File: src/rtl/fetch_pkg.sv
// Shared types for the instruction-fetch sequencer: FSM state encoding,
// reset fetch address and the {pc, inst, adef} bundle handed to ID.
// Optional macro FETCH_ADEF_EN adds the ERR state for misaligned fetch PCs.
package fetch_pkg;

    localparam logic [31:0] RESET_PC_DEFAULT = 32'h1C00_0000;

    typedef enum logic [2:0] {
        ST_IDLE = 3'd0,
        ST_REQ  = 3'd1,
        ST_WAIT = 3'd2,
        ST_DROP = 3'd3
`ifdef FETCH_ADEF_EN
        ,
        ST_ERR  = 3'd4
`endif
    } fetch_state_e;

    typedef struct packed {
        logic [31:0] pc;
        logic [31:0] inst;
        logic        adef;
    } fetch_bundle_t;

    // Sequential fetch address; 32-bit add wraps modulo 2^32.
    function automatic logic [31:0] pc_inc(input logic [31:0] pc);
        return pc + 32'd4;
    endfunction

endpackage

File: src/rtl/fetch_if.sv
// Instruction bus plus the valid/ready bundle port towards ID.
// master = fetch_ctrl side, slave = memory / ID side.
interface fetch_if;

    logic        inst_req;
    logic [31:0] inst_addr;
    logic        inst_addr_ok;
    logic        inst_data_ok;
    logic [31:0] inst_rdata;

    logic        out_valid;
    logic        out_ready;
    logic [31:0] out_pc;
    logic [31:0] out_inst;
    logic        out_adef;

    modport master (
        output inst_req, inst_addr, out_valid, out_pc, out_inst, out_adef,
        input  inst_addr_ok, inst_data_ok, inst_rdata, out_ready
    );

    modport slave (
        input  inst_req, inst_addr, out_valid, out_pc, out_inst, out_adef,
        output inst_addr_ok, inst_data_ok, inst_rdata, out_ready
    );

endinterface

File: src/rtl/fetch_out_buf.sv
// One-entry valid/ready output register for fetch bundles.
// Priority: flush > write > pop; a write in the same cycle as a pop keeps
// the entry valid with the new bundle.
module fetch_out_buf
    import fetch_pkg::*;
(
    input  logic          clk,
    input  logic          reset,
    input  logic          flush_i,
    input  logic          wr_en_i,
    input  fetch_bundle_t wr_data_i,
    input  logic          ready_i,
    output logic          valid_o,
    output fetch_bundle_t data_o
);

    logic          valid_q, valid_d;
    fetch_bundle_t data_q,  data_d;

    // Next entry state from flush / write / pop requests.
    always_comb begin
        // NOTE: every output gets a default first, so no path can leave one unassigned and infer a latch.
        valid_d = valid_q;
        data_d  = data_q;
        if (flush_i) begin
            valid_d = 1'b0;
        end else if (wr_en_i) begin
            valid_d = 1'b1;
            data_d  = wr_data_i;
        end else if (valid_q && ready_i) begin
            valid_d = 1'b0;
        end
    end

    // Entry register; payload is cleared too so ID sees zeros out of reset.
    always_ff @(posedge clk or posedge reset) begin
        // NOTE: non-blocking assignments so every register samples pre-edge values.
        if (reset) begin
            valid_q <= 1'b0;
            data_q  <= '0;
        end else begin
            valid_q <= valid_d;
            data_q  <= data_d;
        end
    end

    assign valid_o = valid_q;
    assign data_o  = data_q;

endmodule

File: src/rtl/fetch_ctrl.sv
// Instruction-fetch sequencer: one outstanding word fetch, redirect from
// exception / ertn / branch, stale-response dropping, one-entry output buffer.
// Optional macro FETCH_ADEF_EN: misaligned PCs produce an adef bundle and
// park the FSM in ERR until the next redirect.
module fetch_ctrl
    import fetch_pkg::*;
#(
    parameter logic [31:0] RESET_PC = RESET_PC_DEFAULT
)(
    input  logic        clk,
    input  logic        reset,
    input  logic        excp_flush,
    input  logic        ertn_flush,
    input  logic [31:0] eentry,
    input  logic [31:0] era,
    input  logic        br_taken,
    input  logic [31:0] br_target,
    fetch_if.master     bus
);

    fetch_state_e  state_q, state_d;
    logic [31:0]   pc_q, pc_d;
    logic [31:0]   req_pc_q, req_pc_d;

    logic          redirect;
    logic [31:0]   redirect_pc;
    logic          buf_free;
    logic          misalign;
    logic          req_ok;
    logic          accept;
    logic          buf_wr;
    fetch_bundle_t buf_wr_data;
    logic          buf_valid;
    fetch_bundle_t buf_data;

    // Redirect arbitration: exception beats ertn beats branch.
    always_comb begin
        redirect = excp_flush | ertn_flush | br_taken;
        if (excp_flush)      redirect_pc = eentry;
        else if (ertn_flush) redirect_pc = era;
        else                 redirect_pc = br_target;
    end

    // A same-cycle pop frees the buffer for a new request.
    assign buf_free = !buf_valid || bus.out_ready;

`ifdef FETCH_ADEF_EN
    assign misalign      = (pc_q[1:0] != 2'b00);
    assign bus.inst_addr = pc_q;
`else
    assign misalign      = 1'b0;
    assign bus.inst_addr = {pc_q[31:2], 2'b00};
`endif

    assign req_ok       = (state_q == ST_REQ) && buf_free && !misalign;
    assign bus.inst_req = req_ok;
    assign accept       = req_ok && bus.inst_addr_ok;

    // FSM state register.
    always_ff @(posedge clk or posedge reset) begin
        if (reset) state_q <= ST_IDLE;
        else       state_q <= state_d;
    end

    // FSM next-state: request, wait for data, or drain a stale response.
    always_comb begin
        state_d = state_q;
        case (state_q)
            ST_IDLE: state_d = ST_REQ;
            ST_REQ: begin
                if (redirect)       state_d = accept ? ST_DROP : ST_REQ;
                else if (accept)    state_d = ST_WAIT;
`ifdef FETCH_ADEF_EN
                else if (misalign && buf_free) state_d = ST_ERR;
`endif
            end
            ST_WAIT: begin
                if (bus.inst_data_ok) state_d = ST_REQ;
                else if (redirect)    state_d = ST_DROP;
            end
            ST_DROP: begin
                if (bus.inst_data_ok) state_d = ST_REQ;
            end
`ifdef FETCH_ADEF_EN
            ST_ERR: begin
                if (redirect) state_d = ST_REQ;
            end
`endif
            default: state_d = ST_IDLE;
        endcase
    end

    // FSM outputs: buffer writes and PC bookkeeping; redirect wins over both.
    always_comb begin
        buf_wr           = 1'b0;
        buf_wr_data.pc   = req_pc_q;
        buf_wr_data.inst = bus.inst_rdata;
        buf_wr_data.adef = 1'b0;
        pc_d             = pc_q;
        req_pc_d         = req_pc_q;

        if (state_q == ST_WAIT && bus.inst_data_ok && !redirect) buf_wr = 1'b1;
`ifdef FETCH_ADEF_EN
        if (state_q == ST_REQ && misalign && buf_free && !redirect) begin
            buf_wr           = 1'b1;
            buf_wr_data.pc   = pc_q;
            buf_wr_data.inst = 32'h0;
            buf_wr_data.adef = 1'b1;
        end
`endif
        if (accept) begin
            req_pc_d = pc_q;
            pc_d     = pc_inc(pc_q);
        end
        if (redirect) pc_d = redirect_pc;
    end

    // PC and in-flight request address registers.
    always_ff @(posedge clk or posedge reset) begin
        if (reset) begin
            pc_q     <= RESET_PC;
            req_pc_q <= '0;
        end else begin
            pc_q     <= pc_d;
            req_pc_q <= req_pc_d;
        end
    end

    fetch_out_buf u_out_buf (
        .clk       (clk),
        .reset     (reset),
        .flush_i   (redirect),
        .wr_en_i   (buf_wr),
        .wr_data_i (buf_wr_data),
        .ready_i   (bus.out_ready),
        .valid_o   (buf_valid),
        .data_o    (buf_data)
    );

    // Without FETCH_ADEF_EN every write carries adef=0, so out_adef stays 0.
    assign bus.out_valid = buf_valid;
    assign bus.out_pc    = buf_data.pc;
    assign bus.out_inst  = buf_data.inst;
    assign bus.out_adef  = buf_data.adef;

endmodule

File: src/flat_wrapper.sv
// flat-port wrapper written by rule: the top's interface ports become plain ports
module fetch_ctrl_flat import fetch_pkg::*;
#(
    parameter logic [31:0] RESET_PC = RESET_PC_DEFAULT
)
  (clk, reset, excp_flush, ertn_flush, eentry, era, br_taken, br_target, bus_inst_req, bus_inst_addr, bus_out_valid, bus_out_pc, bus_out_inst, bus_out_adef, bus_inst_addr_ok, bus_inst_data_ok, bus_inst_rdata, bus_out_ready);
  fetch_if bus_i ();
  input  logic clk;
  input  logic reset;
  input  logic excp_flush;
  input  logic ertn_flush;
  input  logic [31:0] eentry;
  input  logic [31:0] era;
  input  logic br_taken;
  input  logic [31:0] br_target;
  output wire logic [$bits(bus_i.inst_req)-1:0] bus_inst_req;
  output wire logic [$bits(bus_i.inst_addr)-1:0] bus_inst_addr;
  output wire logic [$bits(bus_i.out_valid)-1:0] bus_out_valid;
  output wire logic [$bits(bus_i.out_pc)-1:0] bus_out_pc;
  output wire logic [$bits(bus_i.out_inst)-1:0] bus_out_inst;
  output wire logic [$bits(bus_i.out_adef)-1:0] bus_out_adef;
  input wire logic [$bits(bus_i.inst_addr_ok)-1:0] bus_inst_addr_ok;
  input wire logic [$bits(bus_i.inst_data_ok)-1:0] bus_inst_data_ok;
  input wire logic [$bits(bus_i.inst_rdata)-1:0] bus_inst_rdata;
  input wire logic [$bits(bus_i.out_ready)-1:0] bus_out_ready;
  assign bus_inst_req = bus_i.inst_req;
  assign bus_inst_addr = bus_i.inst_addr;
  assign bus_out_valid = bus_i.out_valid;
  assign bus_out_pc = bus_i.out_pc;
  assign bus_out_inst = bus_i.out_inst;
  assign bus_out_adef = bus_i.out_adef;
  assign bus_i.inst_addr_ok = bus_inst_addr_ok;
  assign bus_i.inst_data_ok = bus_inst_data_ok;
  assign bus_i.inst_rdata = bus_inst_rdata;
  assign bus_i.out_ready = bus_out_ready;
  fetch_ctrl #(.RESET_PC(RESET_PC)) u_core (.clk(clk), .reset(reset), .excp_flush(excp_flush), .ertn_flush(ertn_flush), .eentry(eentry), .era(era), .br_taken(br_taken), .br_target(br_target), .bus(bus_i));
endmodule
File: config.mk
export PLATFORM = ihp-sg13g2
export DESIGN_NAME = fetch_ctrl_flat
export DESIGN_NICKNAME = d
export VERILOG_FILES = /design/src/rtl/fetch_pkg.sv /design/src/rtl/fetch_if.sv /design/src/rtl/fetch_out_buf.sv /design/src/rtl/fetch_ctrl.sv /design/src/flat_wrapper.sv
export SDC_FILE = /design/constraint.sdc
export NUM_CORES = 1
export LEC_CHECK = 0
export BUFFER_PORTS_ARGS = -buffer_cell sg13g2_buf_2
export CAP_MARGIN = 20
export CELL_PAD_IN_SITES_DETAIL_PLACEMENT = 1
export CELL_PAD_IN_SITES_GLOBAL_PLACEMENT = 1
export CORE_ASPECT_RATIO = 0.75
export CORE_MARGIN = 20
export CORE_UTILIZATION = 44
export CTS_BUF_LIST = sg13g2_buf_16
export DETAILED_ROUTE_END_ITERATION = 12
export PLACE_DENSITY_LB_ADDON = 0.12
export SLEW_MARGIN = 20
export SYNTH_ARGS = -nofsm -noshare
export SYNTH_HDL_FRONTEND = slang
export SYNTH_HIERARCHICAL = 1
export SYNTH_SLANG_ARGS = --single-unit
File: constraint.sdc
create_clock -name clk -period 4.2 [get_ports clk]
set_input_delay 0 -clock clk [delete_from_list [all_inputs] [get_ports clk]]
set_output_delay 0 -clock clk [all_outputs]
set_load 0.01 [all_outputs]
* Word-level counts from Yosys, hierarchy flattened *
Cells that the tools add are included.

operators by class
  add/subtract/negate cells = 1
  equality and inequality tests = 6
  multiplexer cells = 15
  bitwise operators = 3
  reductions and logical operators = 13

operator list
  operator               number
  $mux 32                4
  $add 32x3->32 const B  1
  $mux 3                 5
  $pmux 3 s4             1
  $eq 3x2->1 const B     2
  $logic_and 1x1->1      5
  $mux 1                 4
  $eq 3x1->1 const B     1
  $logic_not 3->1        1
  $ne 3x1->1 const B     1
  $ne 3x2->1 const B     1
  $reduce_and 3->1       1
  $reduce_bool 3->1      1
  $logic_not 1->1        2
  $mux 2                 1
  $ne 2x2->1 const B     1
  $or 1x1->1             2
  $reduce_and 2->1       1
  $reduce_bool 2->1      1
  $logic_or 1x1->1       1
  $not 1->1              1

word-level totals
  register bits after elaboration = 132
  bits of input ports = 136
  output and inout port bits = 99

* Longest topological paths before layout *
Gate-level depths: netlist of the first run.

  depth after elaboration = 7
  gate-level depth with buffers = 9

* Modules after synthesis *
The synthesis of the first run kept the hierarchy.

by module, submodules not included
  module         times used  cells an instance  area each (sq um)  sequential area each (sq um)
  fetch_ctrl     1           550                7552.2             3233.3
  fetch_out_buf  1           143                4604.9             3233.3

* Least setup slack after synthesis of the first run *
OpenSTA, ideal clock, no wires.

  path kind = register -> register
  start point = reg u_core.pc_q[2]
  end point = reg u_core.pc_q[31]
  arrival = 1116 ps
  path slack = 2964 ps
  cell stages (with the launch flop) = 8
  period minus slack after synthesis = 1236 ps
  path through = dfrbpq_1 > and4_1 > buf_2 > and4_1 > buf_2 > nand4_1 > or4_1 > nand3_1

between the ends
  cells in the longest elaborated chain, start to end = 3

ends and longest elaborated chain
  what                    line               source
  start, declared         fetch_ctrl.sv:22   logic [31:0] pc_q, pc_d;
  start signal, assigned  fetch_ctrl.sv:124  pc_q <= pc_d;
  $add 32x3->32           fetch_pkg.sv:27    return pc + 32'd4;
  $mux 32                 fetch_ctrl.sv:111  if (accept) begin
  $mux 32                 fetch_ctrl.sv:115  if (redirect) pc_d = redirect_pc;

No other way between the ends. The select of a mux whose other input is x is not followed.
A chain may end at the register's enable or synchronous reset.

* Worst setup path in the final report of the first run *
  start point = reg u_core.pc_q[3]
  end point = reg u_core.pc_q[28]

Same word-level chain as after synthesis.

==> out/metrics.yaml, run 1 <==
timing:
  setup_viol: 0
  drv_fanout: 1
  fin_setup_tns_ns: 0
  layout_min_cycle_time_ns: 1.78
  max_freq_mhz: 562
  worst_pin_slew_ns: 0.490
  hold_violations: 0
  slew_viol_final: 0
  slew_headroom_pct: 80.5
  clock_skew_ns: 0.00971
  rsz0062_at_grt: "no"
  period_share_pct: 42.4
place:
  io_buffers: 232
  dp.cells: 921
  gp_congestion: 0.544
  dp_hpwl_mm: 27.1
min_path:
  worstHoldStart: "eentry[30]"
  hold_depth: 4
  whs_endpoint: "u_core/pc_q[30]$_DFFE_PP0P_"
  hold_class: "in2reg"
global_route:
  grt_pass1_vias: 6901
  grt_pass1_wl_mm: 54.8
  antenna_found_initial: 0
  grt_max_degree: 17
  overflow: 0
  grtUsageTotal_pct: 11.5
critical_path:
  worst-setup-path-type: "reg2reg"
  rr_worst_depth: 6
  cp_slowest_stage_delay_ns: 0.31
  crit_top_cell: "nand4_1"
  arrival_ns: 1.93
  end_kind: "flip-flop"
  r2r_slack_ns: 2.42
  cp_max_fo: 8
  slowest_stage: "nand4_1"
  regToRegEndpoint: "u_core/pc_q[28]$_DFFE_PP1P_"
  cp_cell_sequence: "and4_1, nand4_1, buf_1, nor4_1, nand4_1, nand3_1"
  worstPathRequired_ns: 4.35
  critPathLaunchType: "flip-flop"
  r2r-start: "u_core/pc_q[3]$_DFFE_PP0P_"
synthesis:
  ys_ff_latch: 132
  synth_ff_type: "dfrbpq_1"
  synth_cells: 693
  yosys-top-cells-area: "dfrbpq_1, mux2_1, o21ai_1, buf_1, nand2_1"
  ys_types: 33
  synthMostInstantiatedCell: "dfrbpq_1"
  ys_warn_count: 5
  synth.avg_cell_area_um2: 17.5
  syn_area_mm2: 0.0122
  synth_top_area_share_pct: 53.2
  seq_area_frac_synth_pct: 53.2
  yosys-top-cells-count: "dfrbpq_1, o21ai_1, mux2_1"
  yosysTopAreaCell: "dfrbpq_1"
routing:
  num_vias: 6484
  first_pass_iters: 5
  wl_per_cell_um: 36.3
  drtAntennaViolNets: 0
  first_iter_violations: 377
  viasPerCell: 6.34
  post-route-drc-count: 0
  wl_mm: 37.2
run_status:
  status: "complete, but fails checks"
  violations: "max-fanout violations"
floorplanning:
  ios: 235
  core.rowCount: 37
  die_x_um: 232
  nWellTaps: 0
  core-area_mm2: 0.0268
  dieArea_mm2: 0.0427
  die-height_um: 184
  initial_core_util_pct: 45.4
power_and_ir_drop:
  ir_worst_vdd_v: 0.00358
  leakage_uw: 0.650
  powerDensity_mw_per_mm2: 263
finish:
  fin_nets: 1157
  area_delta_synth_final_pct: 40.9
  final_core_util_pct: 64.0
  drive_gt1_share_pct: 28.0
  final_cells: 1023
  diodes: 0
clock_tree:
  clockRootBuffer: "buf_16"
  cts_sinks: 132
  cts_buffer_depth: 3
  clk_pin_slew_worst_paths_ns: 0.02
  cts_tree: "built"
  h-tree-depth: 5
  cts_inserted_buffers: 49
  clk_latency_ns: 0.29
  cts_resized: 0
flow_run:
  max-cap-violations: 0
## cells by family (layout without fill, tap and decap cells)
kind of cell           after synthesis  in the layout  synth area share, %
AO/OA/AOI/OAI                      167            167                 13.3
XOR/XNOR                             4              4                0.478
buffers and inverters              117            445                 7.67
flip-flops                         132            132                 53.2
multiplexers                        72             72                 10.8
other                                1              3               0.0597
AND/OR/NAND/NOR                    200            200                 14.5
## worst max-delay path: cells and delay by family (launching register included)
kind / cells / cell delay, ns
buffers and inverters: 1 / 0.24
DFF: 1 / 0.28
and+or+nand+nor: 5 / 1.12
## per-layer routing
metal   up-vias  GRT usage, %  wire, um
Metal3      150          16.2     14800
Metal5        -             0         0
Metal2     3180          31.2     21200
Metal4        0         0.394      1150
Metal1     3154             -         -
## cell usage in the layout, fill, tap and decap left out, types with 28 or more instances in the layout
| master | n |
|---|---|
| buf_1 | 78 |
| mux2_1 | 71 |
| buf_2 | 232 |
| dfrbpq_1 | 132 |
| a21oi_1 | 46 |
| inv_1 | 37 |
| nand2_1 | 64 |
| a22oi_1 | 31 |
| dlygate4sd3_1 | 49 |
| buf_16 | 49 |
| o21ai_1 | 80 |
| nor2_1 | 28 |
## through the flow
| stage | setup slack [ns] | cell area (um2) | hold WS [ns] | total power (uW) |
|---|---|---|---|---|
| after floorplan | 2.84 | 12200 | 0.0862 | 2060 |
| after global placement | 2.32 | 14100 | 0.162 | 2180 |
| after detailed placement | 2.17 | 14100 | 0.166 | 2190 |
| after CTS | 2.43 | 17100 | 0.00621 | 4480 |
| after global routing | 2.24 | 17100 | 0.0123 | 4620 |
| final | 2.42 | 17100 | 0.0204 | 4510 |
## flip-flops by register name, indices dropped and copies added (netlist names)
name,flops
u_core/u_out_buf/data_o,65
u_core/pc_q,32
u_core/req_pc_q,32
u_core/state_q,2
u_core/u_out_buf/valid_o,1
## worst max-delay path by stage
stage / start / to / slack, ns / depth (start not counted)
finish: u_core/pc_q[3]$_DFFE_PP0P_ / u_core/pc_q[28]$_DFFE_PP1P_ / 2.42 / 6
global route: ertn_flush / u_core/u_out_buf/data_o[24]$_DFFE_PP0P_ / 2.24 / 9
CTS: ertn_flush / u_core/u_out_buf/data_o[27]$_DFFE_PP0P_ / 2.43 / 9
detailed placement: ertn_flush / u_core/u_out_buf/data_o[29]$_DFFE_PP0P_ / 2.17 / 9
global placement: ertn_flush / u_core/u_out_buf/data_o[24]$_DFFE_PP0P_ / 2.32 / 9
floorplan: reset / u_core/pc_q[0]$_DFFE_PP0P_ / 2.84 / 1
## area by class of cell
| cell class | count | area, um2 |
|---|---|---|
| clock buffer | 49 | 2220 |
| fill | 1643 | 9650 |
| clock inverter | 4 | 21.8 |
| tie | 3 | 21.8 |
| sequential | 132 | 6470 |
| inverter | 33 | 180 |
| timing repair buffer | 359 | 3470 |
| multi-input combinational | 443 | 4750 |
## power breakdown
group | total [uW] | internal (uW) | switching (uW)
clock | 2290 | 1690 | 595
sequential | 1910 | 1840 | 61.7
combinational | 319 | 147 | 172
total | 4510 | 3680 | 828
## what timing repair did
item / CTS / global route
hold buffers: 49 / 0
setup buffers: 0 / 0
endpoints found under the hold margin: 47 / 0
No activity file was read; power rests on OpenSTA's default activity.
==> run 2: changes to the inputs <==
ABC_AREA = 1   (was unset)
CORE_UTILIZATION = 36   (was 44)
clock period = 1.45 ns   (was 4.2 ns; I/O delays follow)
==> run 2 against run 1 <==
Net effect: non-clock buffer count increased by 98; critical path depth increased by 22; the run ends with max-fanout violations, negative setup slack unresolved; die area increased by 18%.
==> out/metrics.yaml, run 2 <==
synthesis:
  synth_comb_area_leader: "simple AND/OR/NAND/NOR gates"
  synth_xor_area_share_pct: 0.118
  synthMuxAreaShare_pct: 0.163
  seq_area_frac_synth_pct: 52.8
  yosys-top-cells-count: "nand2_1, dfrbpq_1, nand3_1"
  synthMostInstantiatedCell: "nand2_1"
  synth_top_area_share_pct: 52.8
  syn_area_mm2: 0.0123
  yosysTopAreaCell: "dfrbpq_1"
  ys_ff_latch: 132
  yosys-top-cells-area: "dfrbpq_1, nand2_1, nand3_1, o21ai_1, a21oi_1"
  synth_ff_type: "dfrbpq_1"
  synth_compound_area_share_pct: 12.2
  synth_cells: 836
  ys_types: 26
  synthSimpleGateAreaFrac_pct: 26.0
  synth.avg_cell_area_um2: 14.7
  ys_warn_count: 5
finish:
  fin_nets: 1395
  diodes: 0
  fillers: 2246
  drive_gt1_share_pct: 28.9
  mostFrequentLayoutCells: "buf_2, nand2_1, buf_1"
  layout_commonest_cell: "buf_2"
  largest_reg_flops: 65
  area_delta_synth_final_pct: 49.1
global_route:
  grt_max_degree: 17
  overflow: 0
  grt_pass1_wl_mm: 55.6
  grtUsageTotal_pct: 9.67
  antenna_found_initial: 0
  grt_pass1_vias: 7503
clock_tree:
  clk_latency_ns: 0.30
  clk_pin_slew_worst_paths_ns: 0.02
  cts_inserted_buffers: 49
  h-tree-depth: 5
  cts_tree: "built"
  clockRootBuffer: "buf_16"
  cts_buffer_depth: 3
  cts_sinks: 132
routing:
  wl_per_cell_um: 30.1
  first_iter_violations: 299
  first_pass_iters: 4
  num_vias: 7131
  drtAntennaViolNets: 0
  wl_mm: 38.0
  post-route-drc-count: 0
  viasPerCell: 5.66
power_and_ir_drop:
  leakage_uw: 0.942
  clkPwrFrac_pct: 46.1
  p_int_uw: 11400
  powerDensity_mw_per_mm2: 778
  switching_share_pct: 19.9
  power_frac_comb_pct: 11.1
  p_sw_uw: 2830
  ir_worst_vdd_v: 0.0211
  seq_power_share_pct: 42.8
  p_total_uw: 14200
critical_path:
  arrival_ns: 2.54
  cp_slowest_stage_delay_ns: 0.19
  cp_max_fo: 2
  worst-setup-path-type: "reg2reg"
  worstPathRequired_ns: 1.58
  critPathLaunchType: "flip-flop"
  crit_top_cell: "buf_1"
  slowest_stage: "dfrbpq_2"
  end_kind: "flip-flop"
floorplanning:
  dieArea_mm2: 0.0506
  core-area_mm2: 0.0330
  core.rowCount: 41
  nWellTaps: 0
  die_x_um: 253
  die-height_um: 200
  initial_core_util_pct: 37.2
  ios: 235
run_status:
  status: "complete, but fails checks"
  violations: "max-fanout violations, negative setup slack"
timing:
  max_freq_mhz: 415
  setup_viol: 21
  slew_viol_final: 0
  layout_min_cycle_time_ns: 2.41
  slew_headroom_pct: 88.7
  fin_ws_ns: -0.959
  hold_violations: 0
  worst_pin_slew_ns: 0.283
  holdWs_ns: 0.00653
  rsz0062_at_grt: "yes"
  clock_skew_ns: 0.0206
  period_share_pct: 166
  drv_fanout: 1
min_path:
  hold_class: "in2reg"
place:
  io_buffers: 232
  dp_hpwl_mm: 28.5
  gp_congestion: 0.566
flow_run:
  max-cap-violations: 0
-- run 2: worst max-delay path, delay by kind of cell, from the launching register on --
kind                   cells  cell delay (ns)
flip-flops                 1             0.19
AO/OA/AOI/OAI              1             0.10
buffers and inverters     25             1.83
AND/OR/NAND/NOR            2             0.13
-- run 2: kinds of logic (layout without fill, tap and decap cells) --
| group | Yosys count | count (layout) |
|---|---|---|
| compound gates | 156 | 156 |
| mux | 1 | 1 |
| xor+xnor | 1 | 1 |
| simple gates | 396 | 396 |
| other cells | 1 | 3 |
| flops | 132 | 132 |
| buf+inv | 149 | 572 |
-- run 2: path summary, 6_finish.rpt --
kind                       slack [ns]                                       to                               startpoint  depth (start not counted)
min in group asynchronous        0.05              u_core/pc_q[11]$_DFFE_PP0P_                                    reset                          2
hold / removal                  0.007              u_core/pc_q[15]$_DFFE_PP0P_                            br_target[15]                          5
setup / recovery                -0.96               u_core/pc_q[3]$_DFFE_PP0P_               u_core/pc_q[2]$_DFFE_PP0P_                         28
setup reg to reg                -0.96               u_core/pc_q[3]$_DFFE_PP0P_               u_core/pc_q[2]$_DFFE_PP0P_                         28
max in group asynchronous        0.89          u_core/req_pc_q[25]$_DFFE_PP0P_                                    reset                          4
hold reg to reg                  0.28  u_core/u_out_buf/data_o[53]$_DFFE_PP0P_  u_core/u_out_buf/data_o[53]$_DFFE_PP0P_                          2
-- run 2: stage by stage --
stage	setup TNS [ns]	util (%)	setup slack [ns]	area (um2)	std cells
after detailed placement	-7.11	45.4	-0.755	15000	1132
after global placement	-6.18	45.3	-0.679	14900	1130
after global routing	-14.99	55.4	-1.09	18300	1261
final	-12.27	55.4	-0.959	18300	1261
after CTS	-9.28	54.7	-0.725	18000	1247
after floorplan	-5.47	-	-0.713	12300	838
-- run 2: layout make-up --
class / count / area [um2] / area share, %
clock inverters: 4 / 21.8 / 0.119
repair buffers: 457 / 4370 / 23.9
multi-input cells: 554 / 4800 / 26.2
inverters: 62 / 368 / 2.02
flip-flops and latches: 132 / 6470 / 35.4
tie cells: 3 / 21.8 / 0.119
clock buffers: 49 / 2220 / 12.2
-- run 2: repair_timing --
item / in CTS / in global routing
setup endpoints to repair: 15 / 25
resized for setup: 10 / 31
hold endpoints to repair: 39 / 0
hold buffers: 39 / 0
setup buffers: 23 / 32
pin swaps: 2 / 15
gates cloned: 0 / 0
-- run 2: metal layers --
metal	track usage [%]	wire [um]
Metal3	15.1	16200
Metal4	0.220	792
Metal5	0	14
Metal2	24.5	21000
-- run 2: power groups by stage --
stage          clock, uW  sequential, uW  combinational [uW]
2_1_floorplan          0            6040                 801
3_3_place_gp           0            6110                1400
3_5_place_dp           0            6110                1430
4_1_cts             6580            6090                1520
5_1_grt             6800            6150                1760
6_report            6560            6080                1570
==> run 3: changes to the inputs <==
CORE_MARGIN = 24   (was 20)
CORE_UTILIZATION = 40   (was 36)
clock period = 2.3 ns   (was 1.45 ns; I/O delays follow)
==> run 3 against run 2 <==
Net effect: the flow still finishes with violations (max-fanout violations, negative setup slack); sequential share of layout area is 1.2 points higher; largest power group unchanged; sequential power is 37% lower; critical path depth decreased by 10; combinational power is 41% lower; register-to-register slack gained 0.90 ns; via count decreased by 1.9%.
==> out/metrics.yaml, run 3 (synthesis results as in run 2) <==
critical_path:
  regToRegEndpoint: "u_core/pc_q[31]$_DFFE_PP0P_"
  cp_max_fo: 3
  crit_top_cell: "nor3_2"
  crit_family: "simple AND/OR/NAND/NOR gates"
  critPathLaunchType: "flip-flop"
  crit_start: "u_core/pc_q[3]$_DFFE_PP0P_"
  worstPathRequired_ns: 2.46
  end_kind: "flip-flop"
  cp_num_cells: 18
  slowest_stage: "dfrbpq_2"
  endpoint: "u_core/pc_q[31]$_DFFE_PP0P_"
  path_buf_inv: 2
  worst-setup-path-type: "reg2reg"
  rr_worst_depth: 18
  r2r-start: "u_core/pc_q[3]$_DFFE_PP0P_"
  r2r_slack_ns: -0.05
  cp_cell_sequence: "nand2_2, nor3_2, nand4_1, buf_1, nor3_2, nand4_1, nor3_2, nand4_1, buf_2, nor3_2, nand3_1, nor3_2, nand3_1, nor3_2, nand3_1, nand2_1, nand2_2, a21oi_2"
  cp_slowest_stage_delay_ns: 0.18
  arrival_ns: 2.51
global_route:
  grtUsageTotal_pct: 10.0
  grt_pass1_vias: 7535
  grt_pass1_wl_mm: 57.0
  grt_max_degree: 17
  overflow: 0
  antenna_found_initial: 0
flow_run:
  max-cap-violations: 0
finish:
  layout_commonest_cell: "buf_2"
  area_delta_synth_final_pct: 44.1
  mostFrequentLayoutCells: "buf_2, nand2_1, buf_1"
  largest_reg_flops: 65
  fin_nets: 1356
  drive_gt1_share_pct: 25.4
  diodes: 0
  final_cells: 1222
min_path:
  hold_class: "in2reg"
  hold_depth: 5
power_and_ir_drop:
  leakage_uw: 0.777
  p_total_uw: 8900
  powerDensity_mw_per_mm2: 504
  ir_worst_vdd_v: 0.00998
run_status:
  violations: "max-fanout violations, negative setup slack"
  status: "complete, but fails checks"
timing:
  max_freq_mhz: 425
  period_share_pct: 102
  clock_skew_ns: 0.00635
  rsz0062_at_grt: "yes"
  layout_min_cycle_time_ns: 2.35
  hold_violations: 0
  slew_headroom_pct: 89.6
  drv_fanout: 1
  slew_viol_final: 0
  setup_viol: 4
  worst_pin_slew_ns: 0.261
  fin_ws_ns: -0.0547
place:
  dp_hpwl_mm: 28.1
  io_buffers: 232
  dp.cells: 1086
  gp_congestion: 0.529
floorplanning:
  ios: 235
  die_x_um: 250
  die-height_um: 200
  core.rowCount: 39
  nWellTaps: 0
  initial_core_util_pct: 41.1
  dieArea_mm2: 0.0499
  core-area_mm2: 0.0298
clock_tree:
  cts_tree: "built"
  cts_buffer_depth: 3
  cts_inserted_buffers: 49
  cts_sinks: 132
  h-tree-depth: 5
  clk_latency_ns: 0.28
  clockRootBuffer: "buf_16"
  clk_pin_slew_worst_paths_ns: 0.02
routing:
  first_iter_violations: 403
  wl_mm: 38.1
  wl_per_cell_um: 31.2
  num_vias: 6994
  viasPerCell: 5.72
  first_pass_iters: 4
  drtAntennaViolNets: 0
  post-route-drc-count: 0
-- run 3: layout make-up --
| class | instances | area, um2 |
|---|---|---|
| clock buffer | 49 | 2220 |
| clock inverter | 4 | 21.8 |
| fill | 2002 | 12100 |
| inverter | 62 | 350 |
| multi-input combinational | 554 | 4740 |
| sequential | 132 | 6470 |
| tie | 3 | 21.8 |
| timing repair buffer | 418 | 3840 |
-- run 3: how the worst min path moves through the flow --
stage                  startpoint                                 endpoint  slack (ns)
2_1_floorplan       bus_out_ready                             bus_inst_req        0.10
3_3_place_gp   bus_inst_rdata[30]  u_core/u_out_buf/data_o[31]$_DFFE_PP0P_        0.17
4_1_cts                eentry[15]              u_core/pc_q[15]$_DFFE_PP0P_       0.002
6_report               eentry[15]              u_core/pc_q[15]$_DFFE_PP0P_        0.03
5_1_grt                eentry[15]              u_core/pc_q[15]$_DFFE_PP0P_       0.009
3_5_place_dp   bus_inst_rdata[29]  u_core/u_out_buf/data_o[30]$_DFFE_PP0P_        0.18
-- run 3: power breakdown --
part | switching [uW] | internal, uW
registers | 185 | 3670
logic | 550 | 384
clock network | 1030 | 3080
total | 1760 | 7140
-- run 3: tightest hold or removal path, cell delays in order --
cell and delay [ns]:
buf_2 0.05, o21ai_1 0.05, a21oi_1 0.04, nor2_1 0.04, a22oi_1 0.06
-- run 3: per-stage QoR --
step                utilization [%]  hold WS [ns]  instance area [um2]  setup slack (ns)  setup TNS, ns
detailed placement             48.3         0.180                14400           -0.0597         -0.150
floorplan                         -         0.101                12300             0.136              0
finish                         59.3        0.0259                17700           -0.0547         -0.161
global route                   59.3       0.00937                17700            -0.200          -1.07
CTS                            59.2       0.00231                17600            0.0322              0
global placement               48.3         0.173                14400            0.0303              0
-- run 3: repair_timing --
action                     4_1_cts  5_1_grt
gates resized for setup          1       13
hold endpoints to repair        41        0
setup endpoints to repair        6       11
setup buffers                   46        9
hold buffers                    40        0
pin swaps                        6        5
-- run 3: per-layer routing --
metal	share of wire, %	routed length (um)	track usage [%]
Metal4	2.3	883	0
Metal5	0	0	0
Metal2	57	21700	26.5
Metal3	41	15500	14.9
